## config.mk

```make
export PLATFORM = asap7
export DESIGN_NAME = stopwatch_ctrl
export DESIGN_NICKNAME = d
export VERILOG_FILES = /design/src/rtl/stopwatch_pkg.sv /design/src/rtl/stopwatch_ctrl_btn_cond.sv /design/src/rtl/stopwatch_ctrl.sv
export SDC_FILE = /design/constraint.sdc
export NUM_CORES = 1
export LEC_CHECK = 0
export BUFFER_PORTS_ARGS = -buffer_cell BUFx4_ASAP7_75t_R
export CORE_ASPECT_RATIO = 0.8
export CORE_MARGIN = 1
export CORE_UTILIZATION = 35
export CORNER = TC
export CTS_CLUSTER_DIAMETER = 5
export CTS_CLUSTER_SIZE = 40
export DETAILED_ROUTE_END_ITERATION = 10
export SLEW_MARGIN = 5
export SYNTH_ARGS = -nofsm -noshare
export SYNTH_HDL_FRONTEND = slang
export SYNTH_SLANG_ARGS = --single-unit
```

## constraint.sdc

```tcl
# times in ps, capacitances in fF
create_clock -name clk -period 450 [get_ports clk]
set_input_delay 45 -clock clk [delete_from_list [all_inputs] [get_ports clk]]
set_output_delay 45 -clock clk [all_outputs]
set_load 1 [all_outputs]
```

## src/rtl/stopwatch_pkg.sv

```systemverilog
// Shared types and constants for the stopwatch control path.
package stopwatch_pkg;

    // Sequencer states; the encoding is visible on the state output.
    typedef enum logic [1:0] {
        S_IDLE  = 2'd0,
        S_RUN   = 2'd1,
        S_PAUSE = 2'd2,
        S_DONE  = 2'd3
    } state_t;

    // 1 Hz tick from a 100 MHz clock.
    localparam int DIV_DEFAULT = 100_000_000;

    // Roughly 10 ms of stable level at 100 MHz before a button change is accepted.
    localparam int DB_CYCLES_DEFAULT = 1_000_000;

    // Largest value of a BCD digit; the counter's count_max is ones==tens==BCD_MAX.
    localparam logic [3:0] BCD_MAX = 4'd9;

endpackage

```

## src/rtl/stopwatch_ctrl_btn_cond.sv

```systemverilog
// Button conditioner: 2-FF synchronizer, debouncer and a one-cycle press
// pulse on the debounced rising edge. Releases produce no pulse.
module btn_cond
    import stopwatch_pkg::*;
#(
    parameter int DB_CYCLES = DB_CYCLES_DEFAULT
) (
    input  logic clk,
    input  logic rst,
    input  logic btn,
    output logic press
);

    localparam int CW = $clog2(DB_CYCLES + 1);
    localparam logic [CW-1:0] CNT_LAST = CW'(DB_CYCLES - 1);

    logic [1:0]    sync;
    logic          level;
    logic [CW-1:0] cnt;

    // Bring the raw asynchronous button into the clock domain.
    always_ff @(posedge clk or negedge rst) begin
        if (!rst) begin
            sync <= 2'b00;
        end else begin
            sync <= {sync[0], btn};
        end
    end

    // Count consecutive samples that differ from the accepted level; the
    // level flips on the DB_CYCLES-th one and a rising flip emits a press.
    always_ff @(posedge clk or negedge rst) begin
        if (!rst) begin
            level <= 1'b0;
            cnt   <= '0;
            press <= 1'b0;
        end else begin
            press <= 1'b0;
            if (sync[1] == level) begin
                cnt <= '0;
            end else if (cnt == CNT_LAST) begin
                level <= sync[1];
                cnt   <= '0;
                press <= sync[1];
            end else begin
                cnt <= cnt + CW'(1);
            end
        end
    end

endmodule

```

## src/rtl/stopwatch_ctrl.sv

```systemverilog
// Stopwatch control sequencer: conditions the start/stop and reset buttons,
// runs the IDLE/RUN/PAUSE/DONE machine, and produces the prescaled count
// tick and clear pulse for the two-digit BCD counter.
// Optional lap-hold display freeze is built when LAP_HOLD_EN is defined.
//
// state  | meaning
// -------+-----------------------------------------------------------
// IDLE   | counter cleared, waiting for a start press
// RUN    | prescaler advancing, tick_en once every DIV cycles
// PAUSE  | prescaler frozen, resumes where it stopped
// DONE   | counter held at 99 (WRAP=0 only); only reset exits
module stopwatch_ctrl
    import stopwatch_pkg::*;
#(
    parameter int DIV       = DIV_DEFAULT,
    parameter int DB_CYCLES = DB_CYCLES_DEFAULT,
    parameter bit WRAP      = 1'b1
) (
    input  logic       clk,
    input  logic       rst,
    input  logic       btn_start_stop,
    input  logic       btn_reset,
    input  logic       count_max,
    output logic       tick_en,
    output logic       clear,
    output logic       running,
    output logic       paused,
    output logic [1:0] state
`ifdef LAP_HOLD_EN
    ,
    input  logic       btn_lap,
    output logic       lap_hold
`endif
);

    localparam int PW = $clog2(DIV);
    localparam logic [PW-1:0] PRESC_LAST = PW'(DIV - 1);

    logic [1:0]    rst_sync;
    logic          rst_int;
    logic          press_start;
    logic          press_reset;
    logic [PW-1:0] presc;
    state_t        state_q;

    // Reset asserts immediately but is released only on a clock edge.
    always_ff @(posedge clk or negedge rst) begin
        if (!rst) begin
            rst_sync <= 2'b00;
        end else begin
            rst_sync <= {rst_sync[0], 1'b1};
        end
    end

    assign rst_int = rst_sync[1];

    btn_cond #(.DB_CYCLES(DB_CYCLES)) u_btn_start (
        .clk   (clk),
        .rst   (rst_int),
        .btn   (btn_start_stop),
        .press (press_start)
    );

    btn_cond #(.DB_CYCLES(DB_CYCLES)) u_btn_reset (
        .clk   (clk),
        .rst   (rst_int),
        .btn   (btn_reset),
        .press (press_reset)
    );

    // Sequencer with registered tick/clear/status outputs; reset press wins.
    always_ff @(posedge clk or negedge rst_int) begin
        if (!rst_int) begin
            state_q <= S_IDLE;
            presc   <= '0;
            tick_en <= 1'b0;
            clear   <= 1'b0;
            running <= 1'b0;
            paused  <= 1'b0;
        end else begin
            tick_en <= 1'b0;
            clear   <= 1'b0;
            if (press_reset) begin
                state_q <= S_IDLE;
                presc   <= '0;
                clear   <= 1'b1;
                running <= 1'b0;
                paused  <= 1'b0;
            end else begin
                case (state_q)
                    S_IDLE: begin
                        if (press_start) begin
                            state_q <= S_RUN;
                            presc   <= '0;
                            running <= 1'b1;
                        end
                    end
                    S_RUN: begin
                        if (presc == PRESC_LAST) begin
                            // A second boundary always completes, even with a
                            // start press pending on the same cycle.
                            presc <= '0;
                            if (!WRAP && count_max) begin
                                state_q <= S_DONE;
                                running <= 1'b0;
                            end else begin
                                tick_en <= 1'b1;
                                if (press_start) begin
                                    state_q <= S_PAUSE;
                                    running <= 1'b0;
                                    paused  <= 1'b1;
                                end
                            end
                        end else if (press_start) begin
                            state_q <= S_PAUSE;
                            running <= 1'b0;
                            paused  <= 1'b1;
                        end else begin
                            presc <= presc + PW'(1);
                        end
                    end
                    S_PAUSE: begin
                        if (press_start) begin
                            state_q <= S_RUN;
                            running <= 1'b1;
                            paused  <= 1'b0;
                        end
                    end
                    S_DONE: begin
                        state_q <= S_DONE;
                    end
                    default: begin
                        state_q <= S_IDLE;
                        running <= 1'b0;
                        paused  <= 1'b0;
                    end
                endcase
            end
        end
    end

    assign state = state_q;

`ifdef LAP_HOLD_EN
    logic press_lap;

    btn_cond #(.DB_CYCLES(DB_CYCLES)) u_btn_lap (
        .clk   (clk),
        .rst   (rst_int),
        .btn   (btn_lap),
        .press (press_lap)
    );

    // Lap hold toggles only while timing; cleared whenever IDLE or DONE is entered.
    always_ff @(posedge clk or negedge rst_int) begin
        if (!rst_int) begin
            lap_hold <= 1'b0;
        end else if (press_reset) begin
            lap_hold <= 1'b0;
        end else if (state_q == S_RUN && presc == PRESC_LAST && !WRAP && count_max) begin
            lap_hold <= 1'b0;
        end else if (press_lap && (state_q == S_RUN || state_q == S_PAUSE)) begin
            lap_hold <= ~lap_hold;
        end
    end
`endif

endmodule

```

## asap7_excerpts/config.mk

```make
# Excerpt of asap7/config.mk
# The design's config.mk overrides what is set with ?=.
export DONT_USE_CELLS          = *x1p*_ASAP7* *xp*_ASAP7*
export DONT_USE_CELLS          += SDF* ICG*
export MIN_ROUTING_LAYER       ?= M2
export MIN_CLK_ROUTING_LAYER   ?= M4
export MAX_ROUTING_LAYER       ?= M7
```

## asap7_excerpts/tech.lef

```lef
# Excerpt of asap7/lef/asap7_tech_1x_201209.lef
LAYER M2
  TYPE ROUTING ;
  DIRECTION HORIZONTAL ;
  WIDTH 0.018 ;
  PITCH 0.045 0.036 ;
END M2
LAYER M3
  TYPE ROUTING ;
  DIRECTION VERTICAL ;
  PITCH 0.036 ;
  WIDTH 0.018 ;
END M3
LAYER M4
  TYPE ROUTING ;
  DIRECTION HORIZONTAL ;
  PITCH 0.048 ;
  WIDTH 0.024 ;
END M4
LAYER M5
  TYPE ROUTING ;
  DIRECTION VERTICAL ;
  PITCH 0.048 ;
  WIDTH 0.024 ;
END M5
LAYER M6
  TYPE ROUTING ;
  DIRECTION HORIZONTAL ;
  PITCH 0.064 ;
  WIDTH 0.032 ;
END M6
LAYER M7
  TYPE ROUTING ;
  DIRECTION VERTICAL ;
  PITCH 0.064 ;
  WIDTH 0.032 ;
  TYPE ROUTING ;
  DIRECTION VERTICAL ;
END M7
# Excerpt of asap7/lef/asap7sc7p5t_28_R_1x_220121a.lef
SITE asap7sc7p5t
  CLASS CORE ;
  SIZE 0.054 BY 0.270 ;
END asap7sc7p5t
```

## asap7_excerpts/setRC.tcl

```tcl
# Excerpt of asap7/setRC.tcl
# Resistance in kohm and capacitance in fF, per um of wire. Final timing uses extracted values instead.
set_layer_rc -layer M2 -resistance 4.62311E-02 -capacitance 1.84542E-01
set_layer_rc -layer M3 -resistance 3.63251E-02 -capacitance 1.53955E-01
set_layer_rc -layer M4 -resistance 2.03083E-02 -capacitance 1.89434E-01
set_layer_rc -layer M5 -resistance 1.93005E-02 -capacitance 1.71593E-01
set_layer_rc -layer M6 -resistance 1.18619E-02 -capacitance 1.76146E-01
set_layer_rc -layer M7 -resistance 1.25311E-02 -capacitance 1.47030E-01
set_wire_rc -signal -resistance 3.23151E-02 -capacitance 1.73323E-01
set_wire_rc -clock -resistance 5.13971E-02 -capacitance 1.44549E-01
```

## asap7_excerpts/cells.lib

```liberty
/* Parts of the Liberty data used for synthesis and timing (excerpt, values as in the source). It
   holds, for a selection of cell families, the type with the most total area after synthesis of run
   1. Some cells of the worst setup path after synthesis of run 1 are included. Some of that path's
   arcs have their delay table, in full. Further tables are examples, with their first few index
   points only. All files have the units and conditions of the first. Other cells, attributes and
   tables are omitted. */
/* asap7/lib/NLDM/asap7sc7p5t_AO_RVT_TT_nldm_211120.lib.gz */
library (asap7sc7p5t_AO_RVT_TT_nldm_211120) {
  delay_model : table_lookup;
  capacitive_load_unit (1,ff);
  leakage_power_unit : "1pW";
  time_unit : "1ps";
  voltage_unit : "1V";
  nom_temperature : 25;
  nom_voltage : 0.7;
  operating_conditions (PVT_0P7V_25C) {
    process : 1;
    temperature : 25;
    voltage : 0.7;
  }
  lu_table_template (delay_template_7x7_x1) {
    variable_1 : input_net_transition;
    variable_2 : total_output_net_capacitance;
  }
  cell (AOI21x1_ASAP7_75t_R) {
    area : 0.11664;
    pin (Y) {
      direction : output;
      function : "(!A1 * !B) + (!A2 * !B)";
      max_capacitance : 23.04;
      timing () {
        related_pin : "A2";
        timing_sense : negative_unate;
        timing_type : combinational;
        cell_rise (delay_template_7x7_x1) {
          index_1 ("5, 10, 20, 40, 80, 160, 320");
          index_2 ("0.36, 0.72, 1.44, 2.88, 5.76, 11.52, 23.04");
          values ( \
            "8.81627, 10.2534, 13.0825, 18.6841, 29.846, 52.1161, 96.6249", \
            "10.205, 11.6247, 14.4887, 20.0967, 31.2791, 53.5571, 98.0454", \
            "12.4691, 14.1163, 17.1697, 22.8172, 33.9947, 56.2696, 100.784", \
            "15.6743, 17.6764, 21.3561, 27.8388, 39.3208, 61.6117, 106.311", \
            "20.0445, 22.7222, 27.3163, 35.4464, 48.9634, 72.4076, 117.14", \
            "26.1347, 29.6034, 35.6474, 46.218, 63.007, 91.2883, 138.723", \
            "35.3782, 39.8761, 47.9934, 61.3944, 83.2175, 118.549, 175.997" \
          );
        }
      }
    }
    pin (A1) {
      direction : input;
      capacitance : 1.11252;
    }
    pin (A2) {
      direction : input;
      capacitance : 0.963289;
    }
    pin (B) {
      direction : input;
      capacitance : 1.13437;
    }
  }
}
/* asap7/lib/NLDM/asap7sc7p5t_OA_RVT_TT_nldm_211120.lib.gz */
library (asap7sc7p5t_OA_RVT_TT_nldm_211120) {
  cell (OAI21x1_ASAP7_75t_R) {
    area : 0.11664;
    leakage_power () {
      value : 140.085;
    }
    pin (Y) {
      direction : output;
      function : "(!A1 * !A2) + (!B)";
      max_capacitance : 46.08;
    }
    pin (A1) {
      direction : input;
      capacitance : 1.1124;
    }
    pin (A2) {
      direction : input;
      capacitance : 0.952497;
    }
    pin (B) {
      direction : input;
      capacitance : 1.25069;
    }
  }
}
/* asap7/lib/NLDM/asap7sc7p5t_SEQ_RVT_TT_nldm_220123.lib */
library (asap7sc7p5t_SEQ_RVT_TT_nldm_220123) {
  lu_table_template (delay_template_7x7) {
    variable_1 : input_net_transition;
    variable_2 : total_output_net_capacitance;
  }
  power_lut_template (passive_power_template_7x1) {
    variable_1 : input_transition_time;
  }
  cell (DFFASRHQNx1_ASAP7_75t_R) {
    area : 0.37908;
    leakage_power () {
      value : 288.555;
    }
    pin (QN) {
      direction : output;
      function : "IQN";
      max_capacitance : 46.08;
      timing () {
        related_pin : "CLK";
        timing_sense : non_unate;
        timing_type : rising_edge;
        cell_fall (delay_template_7x7) {
          index_1 ("5, 10, 20, 40, 80, 160, 320");
          index_2 ("0.72, 1.44, 2.88, 5.76, 11.52, 23.04, 46.08");
          values ( \
            "52.3163, 58.133, 67.2161, 80.6453, 102.26, 141.037, 216.121", \
            "54.0278, 59.8579, 68.9454, 82.3745, 103.994, 142.767, 217.848", \
            "57.3852, 63.2169, 72.3062, 85.7377, 107.359, 146.133, 221.215", \
            "63.0432, 68.8819, 77.9739, 91.4094, 113.046, 151.79, 226.828", \
            "71.2421, 77.1001, 86.1947, 99.6339, 121.274, 160.028, 235.072", \
            "82.509, 88.3227, 97.4044, 110.844, 132.466, 171.227, 246.26", \
            "97.6352, 103.419, 112.47, 125.896, 147.549, 186.348, 261.403" \
          );
        }
      }
    }
    pin (CLK) {
      direction : input;
      capacitance : 0.462899;
      internal_power () {
        when : "(!D * !RESETN * !SETN * !QN)";
        rise_power (passive_power_template_7x1) {
          index_1 ("5, 10");
          values ( \
            "0.267014, 0.264108" \
          );
        }
      }
    }
    pin (D) {
      direction : input;
      capacitance : 0.561679;
    }
    pin (RESETN) {
      direction : input;
      capacitance : 0.73979;
    }
    pin (SETN) {
      direction : input;
      capacitance : 1.07945;
    }
    ff (IQN,IQNN) {
      clear : "!SETN";
      clocked_on : "CLK";
      next_state : "!D";
      preset : "!RESETN";
    }
  }
}
/* asap7/lib/NLDM/asap7sc7p5t_SIMPLE_RVT_TT_nldm_211120.lib.gz */
library (asap7sc7p5t_SIMPLE_RVT_TT_nldm_211120) {
  lu_table_template (delay_template_7x7_x1) {
    variable_1 : input_net_transition;
    variable_2 : total_output_net_capacitance;
  }
  cell (AND3x1_ASAP7_75t_R) {
    area : 0.08748;
    leakage_power () {
      value : 100.76;
    }
    pin (Y) {
      direction : output;
      function : "(A * B * C)";
      max_capacitance : 46.08;
    }
    pin (A) {
      direction : input;
      capacitance : 0.589755;
    }
    pin (B) {
      direction : input;
      capacitance : 0.553015;
    }
    pin (C) {
      direction : input;
      capacitance : 0.55229;
    }
  }
  cell (OR5x1_ASAP7_75t_R) {
    area : 0.11664;
    pin (Y) {
      direction : output;
      function : "(A) + (B) + (C) + (D) + (E)";
      max_capacitance : 46.08;
      timing () {
        related_pin : "E";
        timing_sense : positive_unate;
        timing_type : combinational;
        cell_fall (delay_template_7x7_x1) {
          index_1 ("5, 10, 20, 40, 80, 160, 320");
          index_2 ("0.72, 1.44, 2.88, 5.76, 11.52, 23.04, 46.08");
          values ( \
            "45.4282, 49.9858, 57.2298, 69.0952, 89.6148, 127.793, 202.651", \
            "46.5301, 51.051, 58.3369, 70.1981, 90.7104, 128.885, 203.747", \
            "48.4148, 52.9409, 60.2208, 72.0801, 92.6114, 130.787, 205.631", \
            "51.6454, 56.1852, 63.4548, 75.3126, 95.836, 134.026, 208.878", \
            "56.4926, 61.1164, 68.4875, 80.4544, 101.062, 139.182, 214.048", \
            "62.7173, 67.5539, 75.1443, 87.3886, 108.389, 146.953, 221.826", \
            "71.0968, 76.2651, 84.3625, 97.1768, 118.579, 157.382, 232.573" \
          );
        }
      }
    }
    pin (A) {
      direction : input;
      capacitance : 0.516661;
    }
    pin (B) {
      direction : input;
      capacitance : 0.469667;
    }
    pin (C) {
      direction : input;
      capacitance : 0.468006;
    }
    pin (D) {
      direction : input;
      capacitance : 0.468636;
    }
    pin (E) {
      direction : input;
      capacitance : 0.505944;
    }
  }
}
```

## Cells and area after synthesis of run 1, for the excerpt's cell types

Cells by type:

| cell type | number | area of all instances (um^2) |
|---|---|---|
| DFFASRHQNx1 | 83 | 31.464 |
| AND3x1 | 37 | 3.237 |
| OAI21x1 | 25 | 2.916 |
| OR5x1 | 11 | 1.283 |
| AOI21x1 | 6 | 0.700 |
| other types (23) | 240 | 21.185 |
| total | 402 | 60.784 |

## Worst setup path after synthesis of run 1, arc by arc

No wires, ideal clock.

| launch | value |
|---|---|
| kind | reg-to-reg |
| launch clock arrival | 0.0 ps |

Arc by arc:

| cell type | arc | transitions | slew at the input (ps) | fanout | load capacitance (fF) | arc delay (ps) | arrival at the output (ps) |
|---|---|---|---|---|---|---|---|
| DFFASRHQNx1 | CLK->QN | rise->fall | 0.0 | 1 | 1.20 | 54.5 | 54.5 |
| BUFx6f | A->Y | fall->fall | 25.6 | 7 | 5.27 | 24.8 | 79.3 |
| OR5x1 | E->Y | fall->fall | 11.1 | 6 | 3.79 | 62.3 | 141.6 |
| OR5x1 | E->Y | fall->fall | 37.5 | 3 | 2.52 | 61.3 | 202.9 |
| OR4x1 | A->Y | fall->fall | 29.3 | 5 | 3.46 | 50.4 | 253.3 |
| AO22x2 | B1->Y | fall->fall | 32.5 | 6 | 4.12 | 40.7 | 294.0 |
| BUFx6f | A->Y | fall->fall | 20.6 | 10 | 7.83 | 25.0 | 319.0 |
| OR3x1 | B->Y | fall->fall | 13.7 | 1 | 0.96 | 30.7 | 349.7 |
| AOI21x1 | A2->Y | fall->rise | 13.7 | 1 | 0.56 | 11.9 | 361.6 |

| at the end point | value |
|---|---|
| arrival | 361.6 ps |
| data required time | 424.6 ps |
| setup slack | 63.0 ps |

==> flow_metrics.py, run 1 <==
metrics = {
    "worst_setup_path": {
        "r2r-start": "presc[2]",
        "crit_start": "presc[2]",
        "arrival_ps": 456,
        "required_ps": 496,
        "slowest_stage": "DFFASRHQNx1",
        "crit_buf_inv": 0,
        "cpPeakStageDelay_ps": 76,
        "critPathTopFamily": "simple AND/OR/NAND/NOR gates",
        "crit_chain": "OR5x1 -> OR5x1 -> OR4x1 -> AO22x2 -> OR3x1 -> AOI21x1",
        "crit_fanout": 24,
        "worst-setup-path-type": "register to register",
        "end_kind": "register",
        "start_kind": "register",
        "cpMostUsedCell": "OR5x1",
    },
    "timing": {
        "hold_viol_final": 0,
        "finalClockSkew_ps": 5.17,
        "finalCriticalPeriod_ps": 410,
        "drv_slew": 0,
        "fin_setup_tns_ps": 0,
        "fmax_mhz": 2440,
        "setup_viol": 0,
        "rsz0062_at_grt": "no",
        "maxSlewHeadroom_pct": 54.3,
        "fin_crit_sh_pct": 91.1,
        "hold-worst-slack_ps": 16.7,
        "tightest_slew_ps": 146,
    },
    "worst_hold_path": {
        "hold_class": "primary input to asynchronous set/reset pin",
    },
    "clock_network": {
        "htreeDepth": 3,
        "cts_sinks": 83,
        "tritoncts": "done",
        "cts-root-buf": "BUFx4",
        "cts_buffers": 9,
        "clkTransAtPathRegs_ps": 28,
        "clk_latency_ps": 65,
        "cts.path.max_buffers": 2,
    },
    "cells_and_area": {
        "final_util_pct": 40.7,
        "filler_cell_count": 825,
        "antennaDiodeCount": 0,
        "final_cell_count_no_fill": 595,
        "fin_nets": 509,
        "syn_to_final_growth_pct": 14.2,
        "final_cell_mix": "TIEHIx1 (84), DFFASRHQNx1 (83), AND3x1 (37)",
        "drive_gt1_share_pct": 21.0,
        "final_common_cell": "TIEHIx1",
    },
    "floorplanning": {
        "fp.dieW_um": 16.7,
        "die_h_um": 13.8,
        "core_um2": 171,
        "ioPinCount": 11,
        "start_util_pct": 35.6,
        "dieArea_um2": 231,
        "row_count": 43,
    },
    "global_routing": {
        "track_usage_pct": 5.49,
        "grt.m4_usage_pct": 2.07,
        "grtUsagem2_pct": 13.4,
        "overflow": 0,
        "grt_pass1_wl_mm": 1.70,
        "gr-usage-m3_pct": 10.5,
        "grt_max_degree": 50,
        "top_usage_layer": "M2",
        "grt_pass1_vias": 3674,
    },
    "pwr": {
        "clkPwrFrac_pct": 47.8,
        "internal-power_w": 0.000182,
        "combPwrFrac_pct": 6.2,
        "p_per_area_nw_per_um2": 3980,
        "cellLeakagePower_nw": 48.1,
        "seqPwrFrac_pct": 46.0,
        "totalPowerFinal_w": 0.000276,
        "power.switching_w": 0.0000934,
        "peakVddDrop_v": 0.00171,
        "switching_share_pct": 33.9,
    },
    "place": {
        "dp_hpwl_um": 688,
        "io_buffer_count": 9,
        "place.gp.congestion": 0.577,
        "dp_cells": 572,
    },
    "yosys": {
        "synth_seq_cells": 83,
        "syn_avg_cell_area_um2": 0.151,
        "yosysWarnings": 1,
        "synth_async_sr_flop_share_pct": 100,
        "synth_top_area_cell": "DFFASRHQNx1",
        "seq_area_frac_synth_pct": 51.8,
        "synth.distinct_cells": 28,
        "synth_area_um2": 60.8,
        "netlist_instances": 402,
        "ys_top_cells_by_area": "DFFASRHQNx1 (52%), AND3x1 (5.3%), OAI21x1 (4.8%)",
        "synth_top_cell_area_share_pct": 51.8,
        "synth_flop_cell": "DFFASRHQNx1",
    },
    "detailed_routing": {
        "postRouteAntennaNets": 0,
        "initialDrtViolationCount": 118,
        "dr.pass1.iters": 4,
        "avgViaCountPerCell": 6.83,
        "avgRoutedWirePerCell_um": 1.70,
        "wl_mm": 1.01,
        "drc": 0,
        "num_vias": 4063,
    },
    "job": {
        "maxCapViolCount": 0,
    },
    "outcome": {
        "outcome": "complete, no violations",
    },
}
## state kept, by name, indices dropped and copies added, names as in the netlist
register           count
u_btn_reset.cnt       20
paused                 1
u_btn_start.cnt       20
u_btn_reset.level      1
u_btn_start.press      1
rst_sync               2
clear                  1
presc                 27
u_btn_reset.sync       2
state                  2
tick_en                1
running                1
u_btn_start.level      1
u_btn_start.sync       2
u_btn_reset.press      1
## timing repair
item                      CTS  global route
setup buffers               0             0
hold buffers                7             0
hold endpoints to repair    4             0
gates resized for setup     0             0
## cells by family after synthesis
kind of cell	count (synthesis)	synth area share [%]
AND/OR/NAND/NOR	180	27.3
AO/OA/AOI/OAI	83	14.5
flip-flops	83	51.8
buffers and inverters	47	4.27
XOR/XNOR	8	2.11
other	1	0.0720
## per-layer routing
| layer | up-vias | routed length [µm] |
|---|---|---|
| M1 | 1524 | - |
| M2 | 2340 | 437 |
| M3 | 182 | 487 |
| M4 | 17 | 75 |
| M5 | 0 | 11 |
| M6 | 0 | 0 |
| M7 | - | 0 |
## power groups by stage
stage | logic [W] | registers, W | clock network [W]
after floorplan | 0.0000137 | 0.000131 | 0
after global placement | 0.0000160 | 0.000131 | 0
after detailed placement | 0.0000161 | 0.000131 | 0
after CTS | 0.0000171 | 0.000127 | 0.000136
after global routing | 0.0000185 | 0.000127 | 0.000143
final | 0.0000172 | 0.000127 | 0.000132
## worst paths after layout
check | slack, ps | cells after the start | to
setup / recovery | 40 | 6 | presc[11]
hold / removal | 17 | 4 | rst_sync[1]
setup reg to reg | 40 | 6 | presc[11]
hold reg to reg | 42 | 1 | rst_sync[1]
max in group asynchronous | 260 | 2 | presc[26]
min in group clk | 19 | 3 | u_btn_start.sync[0]
## cells in the mapped netlist (all sizes together) (8+ instances only)
cell	number
XOR2	8
OAI21	25
AND2	16
OR5	11
DFFASRHQN	83
OR3	33
INV	35
OA21	24
NAND2	32
AO21	23
OR2	20
AND3	37
AND4	11
BUF	12
OR4	11
## layout make-up
type,count,area (µm²),area share [%]
clock buffers,11,1.20,1.72
multi-input cells,271,26.7,38.4
clock inverters,5,0.437,0.630
well taps,86,2.51,3.61
inverters,35,1.55,2.23
tie cells,84,3.67,5.29
repair buffers,20,1.90,2.73
flip-flops and latches,83,31.5,45.3
## worst register-to-register path: stages (launching register included)
cell         delay [ps]
DFFASRHQNx1          76
OR5x1                67
OR5x1                65
OR4x1                54
AO22x2               68
OR3x1                49
AOI21x1              13
## through the flow
stage               area, µm²  worst slack (ps)
floorplan                64.4              63.0
global placement         67.3              43.2
detailed placement       67.3              40.9
CTS                      69.4              40.6
global route             69.4              27.7
finish                   69.4              39.9
Power figures use the tool's default switching activity.
==> inputs of run 2 (changes only) <==
--- a/config.mk
+++ b/config.mk
@@ -5,6 +5,7 @@
 export SDC_FILE = /design/constraint.sdc
 export NUM_CORES = 1
 export LEC_CHECK = 0
+export ABC_AREA = 1
 export BUFFER_PORTS_ARGS = -buffer_cell BUFx4_ASAP7_75t_R
 export CORE_ASPECT_RATIO = 0.8
 export CORE_MARGIN = 1
==> flow_metrics.py, run 2 <==
metrics = {
    "floorplanning": {
        "row_count": 47,
        "core_um2": 204,
        "die_h_um": 14.9,
        "ioPinCount": 11,
        "start_util_pct": 35.6,
        "dieArea_um2": 270,
        "fp.dieW_um": 18.1,
    },
    "clock_network": {
        "cts-root-buf": "BUFx4",
        "cts_sinks": 83,
        "tritoncts": "done",
        "cts_setup_buffers": 0,
        "clk_latency_ps": 65,
        "cts_buffers": 9,
        "htreeDepth": 3,
        "clkTransAtPathRegs_ps": 25,
        "cts.path.max_buffers": 2,
        "cts-resized-gates": 0,
    },
    "worst_setup_path": {
        "start_kind": "register",
        "critPathTopFamily": "simple AND/OR/NAND/NOR gates",
        "cpPeakStageDelay_ps": 81,
        "rr_worst_depth": 9,
        "arrival_ps": 385,
        "required_ps": 494,
        "r2r-start": "presc[0]",
        "regToRegSetupSlack_ps": 109,
        "worstReg2RegEnd": "presc[7]",
        "slowest_stage": "DFFASRHQNx1",
        "crit_fanout": 43,
        "worst-setup-path-type": "register to register",
        "crit_buf_inv": 1,
        "crit_chain": "NOR2x2 -> NAND2x2 -> NOR2x2 -> NAND2x2 -> OAI21x1 -> AOI21x1 -> BUFx6f -> NAND2x1 -> OAI21x1",
        "end_kind": "register",
    },
    "detailed_routing": {
        "wl_mm": 1.18,
        "num_vias": 4668,
        "initialDrtViolationCount": 119,
        "dr_wl_m3_um": 573,
        "drc": 0,
        "avgRoutedWirePerCell_um": 1.59,
        "dr_wl_m4_um": 70,
        "dr.pass1.iters": 4,
        "avgViaCountPerCell": 6.29,
        "postRouteAntennaNets": 0,
        "drt-m2-wl_um": 514,
    },
    "global_routing": {
        "grt_max_degree": 47,
        "grt_pass1_vias": 4415,
        "grt_pass1_wl_mm": 2.01,
        "track_usage_pct": 5.58,
        "overflow": 0,
    },
    "timing": {
        "fin_crit_sh_pct": 75.7,
        "finalCriticalPeriod_ps": 341,
        "fmax_mhz": 2930,
        "maxSlewHeadroom_pct": 36.1,
        "setup_viol": 0,
        "final.setup.worst_slack_ps": 109,
        "fin_setup_tns_ps": 0,
        "rsz0062_at_grt": "no",
        "drv_slew": 0,
        "hold_viol_final": 0,
        "finalClockSkew_ps": 4.21,
        "tightest_slew_ps": 205,
    },
    "yosys": {
        "ys_top_cells_by_area": "DFFASRHQNx1 (43%), NAND2x1 (9.9%), OAI21x1 (8.2%)",
        "synth_seq_cells": 83,
        "synth_area_um2": 72.8,
        "syn_avg_cell_area_um2": 0.135,
        "synth.distinct_cells": 28,
        "synth_top_area_cell": "DFFASRHQNx1",
        "synth.most_common_cell": "INVx1",
        "netlist_instances": 538,
        "synth_flop_cell": "DFFASRHQNx1",
        "synth_top_cell_area_share_pct": 43.2,
        "yosysWarnings": 1,
        "seq_area_frac_synth_pct": 43.2,
        "synthTopCellsByCount": "INVx1 (87), DFFASRHQNx1 (83), NAND2x1 (82)",
        "synth_async_sr_flop_share_pct": 100,
    },
    "outcome": {
        "outcome": "complete, no violations",
    },
    "place": {
        "place_area_um2": 79.7,
        "dp_hpwl_um": 866,
        "post-place-ws_ps": 112,
        "io_buffer_count": 9,
        "place.gp.congestion": 0.538,
    },
    "cells_and_area": {
        "multi_input_area_um2": 36.6,
        "syn_to_final_growth_pct": 13.0,
        "regMostFlops": "presc",
        "antennaDiodeCount": 0,
        "drive_gt1_share_pct": 14.4,
        "finalInstanceArea_um2": 82.2,
        "final_cell_mix": "INVx1 (86), TIEHIx1 (84), DFFASRHQNx1 (83)",
        "reg_top3": "presc (27), u_btn_reset.cnt (20), u_btn_start.cnt (20)",
        "fin_nets": 648,
        "filler_cell_count": 993,
        "final_common_cell": "INVx1",
        "largest_register_ffs": 27,
        "seq_area_um2": 31.5,
    },
    "pwr": {
        "peakVddDrop_v": 0.00137,
        "p_per_area_nw_per_um2": 3610,
        "totalPowerFinal_w": 0.000296,
        "cellLeakagePower_nw": 56.4,
    },
    "worst_hold_path": {
        "hold_class": "primary input to asynchronous set/reset pin",
    },
    "job": {
        "maxCapViolCount": 0,
    },
}
[run 2: worst max-delay path by stage]
stage | start | to | slack, ps | depth (start not counted)
after CTS | presc[0] | presc[7] | 111 | 9
after global placement | presc[0] | presc[5] | 116 | 9
final | presc[0] | presc[7] | 109 | 9
after global routing | presc[0] | presc[7] | 94 | 9
after detailed placement | presc[0] | presc[4] | 112 | 9
after floorplan | presc[0] | presc[24] | 135 | 9
[run 2: logic make-up after synthesis]
family / count (synthesis) / synth area share, %
simple gates: 242 / 31.3
buf+inv: 97 / 6.43
flops: 83 / 43.2
other cells: 1 / 0.0601
xor+xnor: 21 / 4.63
compound gates: 94 / 14.3
[run 2: what timing repair did]
item,4_1_cts,5_1_grt
hold buffers,6,1
endpoints found under the setup margin,0,0
endpoints found under the hold margin,4,2
[run 2: worst reg2reg max path, stage delays in order (launching register included)]
cell and delay [ps]:
DFFASRHQNx1 81, NOR2x2 28, NAND2x2 35, NOR2x2 29
NAND2x2 21, OAI21x1 17, AOI21x1 17, BUFx6f 47
NAND2x1 34, OAI21x1 12
[run 2: through the flow]
step                cells  hold WS (ps)  util (%)
finish                742          18.4      40.3
global route          742          13.6      40.3
CTS                   741         0.987      40.2
detailed placement    719          42.6      39.0
global placement      719          42.4      39.0
floorplan             621          23.8         -
[run 2: routing by layer]
layer	share of wire [%]	global-route usage, %
M2	44	13.5
M3	49	10.9
M4	5.9	1.35
M5	1.8	1.64
M6	0	0
M7	0	0
[run 2: report_power, final]
| group | internal [W] | switching [W] |
|---|---|---|
| Clock | 0.0000769 | 0.0000749 |
| Sequential | 0.000124 | 0.00000157 |
| Combinational | 0.00000442 | 0.0000141 |
| Total | 0.000206 | 0.0000906 |
[run 2: final cells by class]
type                       count  share of cell area [%]
multi-input combinational    357                    44.5
sequential                    83                    38.3
inverter                      89                    4.79
tie                           84                    4.47
tap                           94                    3.33
clock buffer                  14                    2.22
timing repair buffer          19                    2.20
clock inverter                 2                   0.213
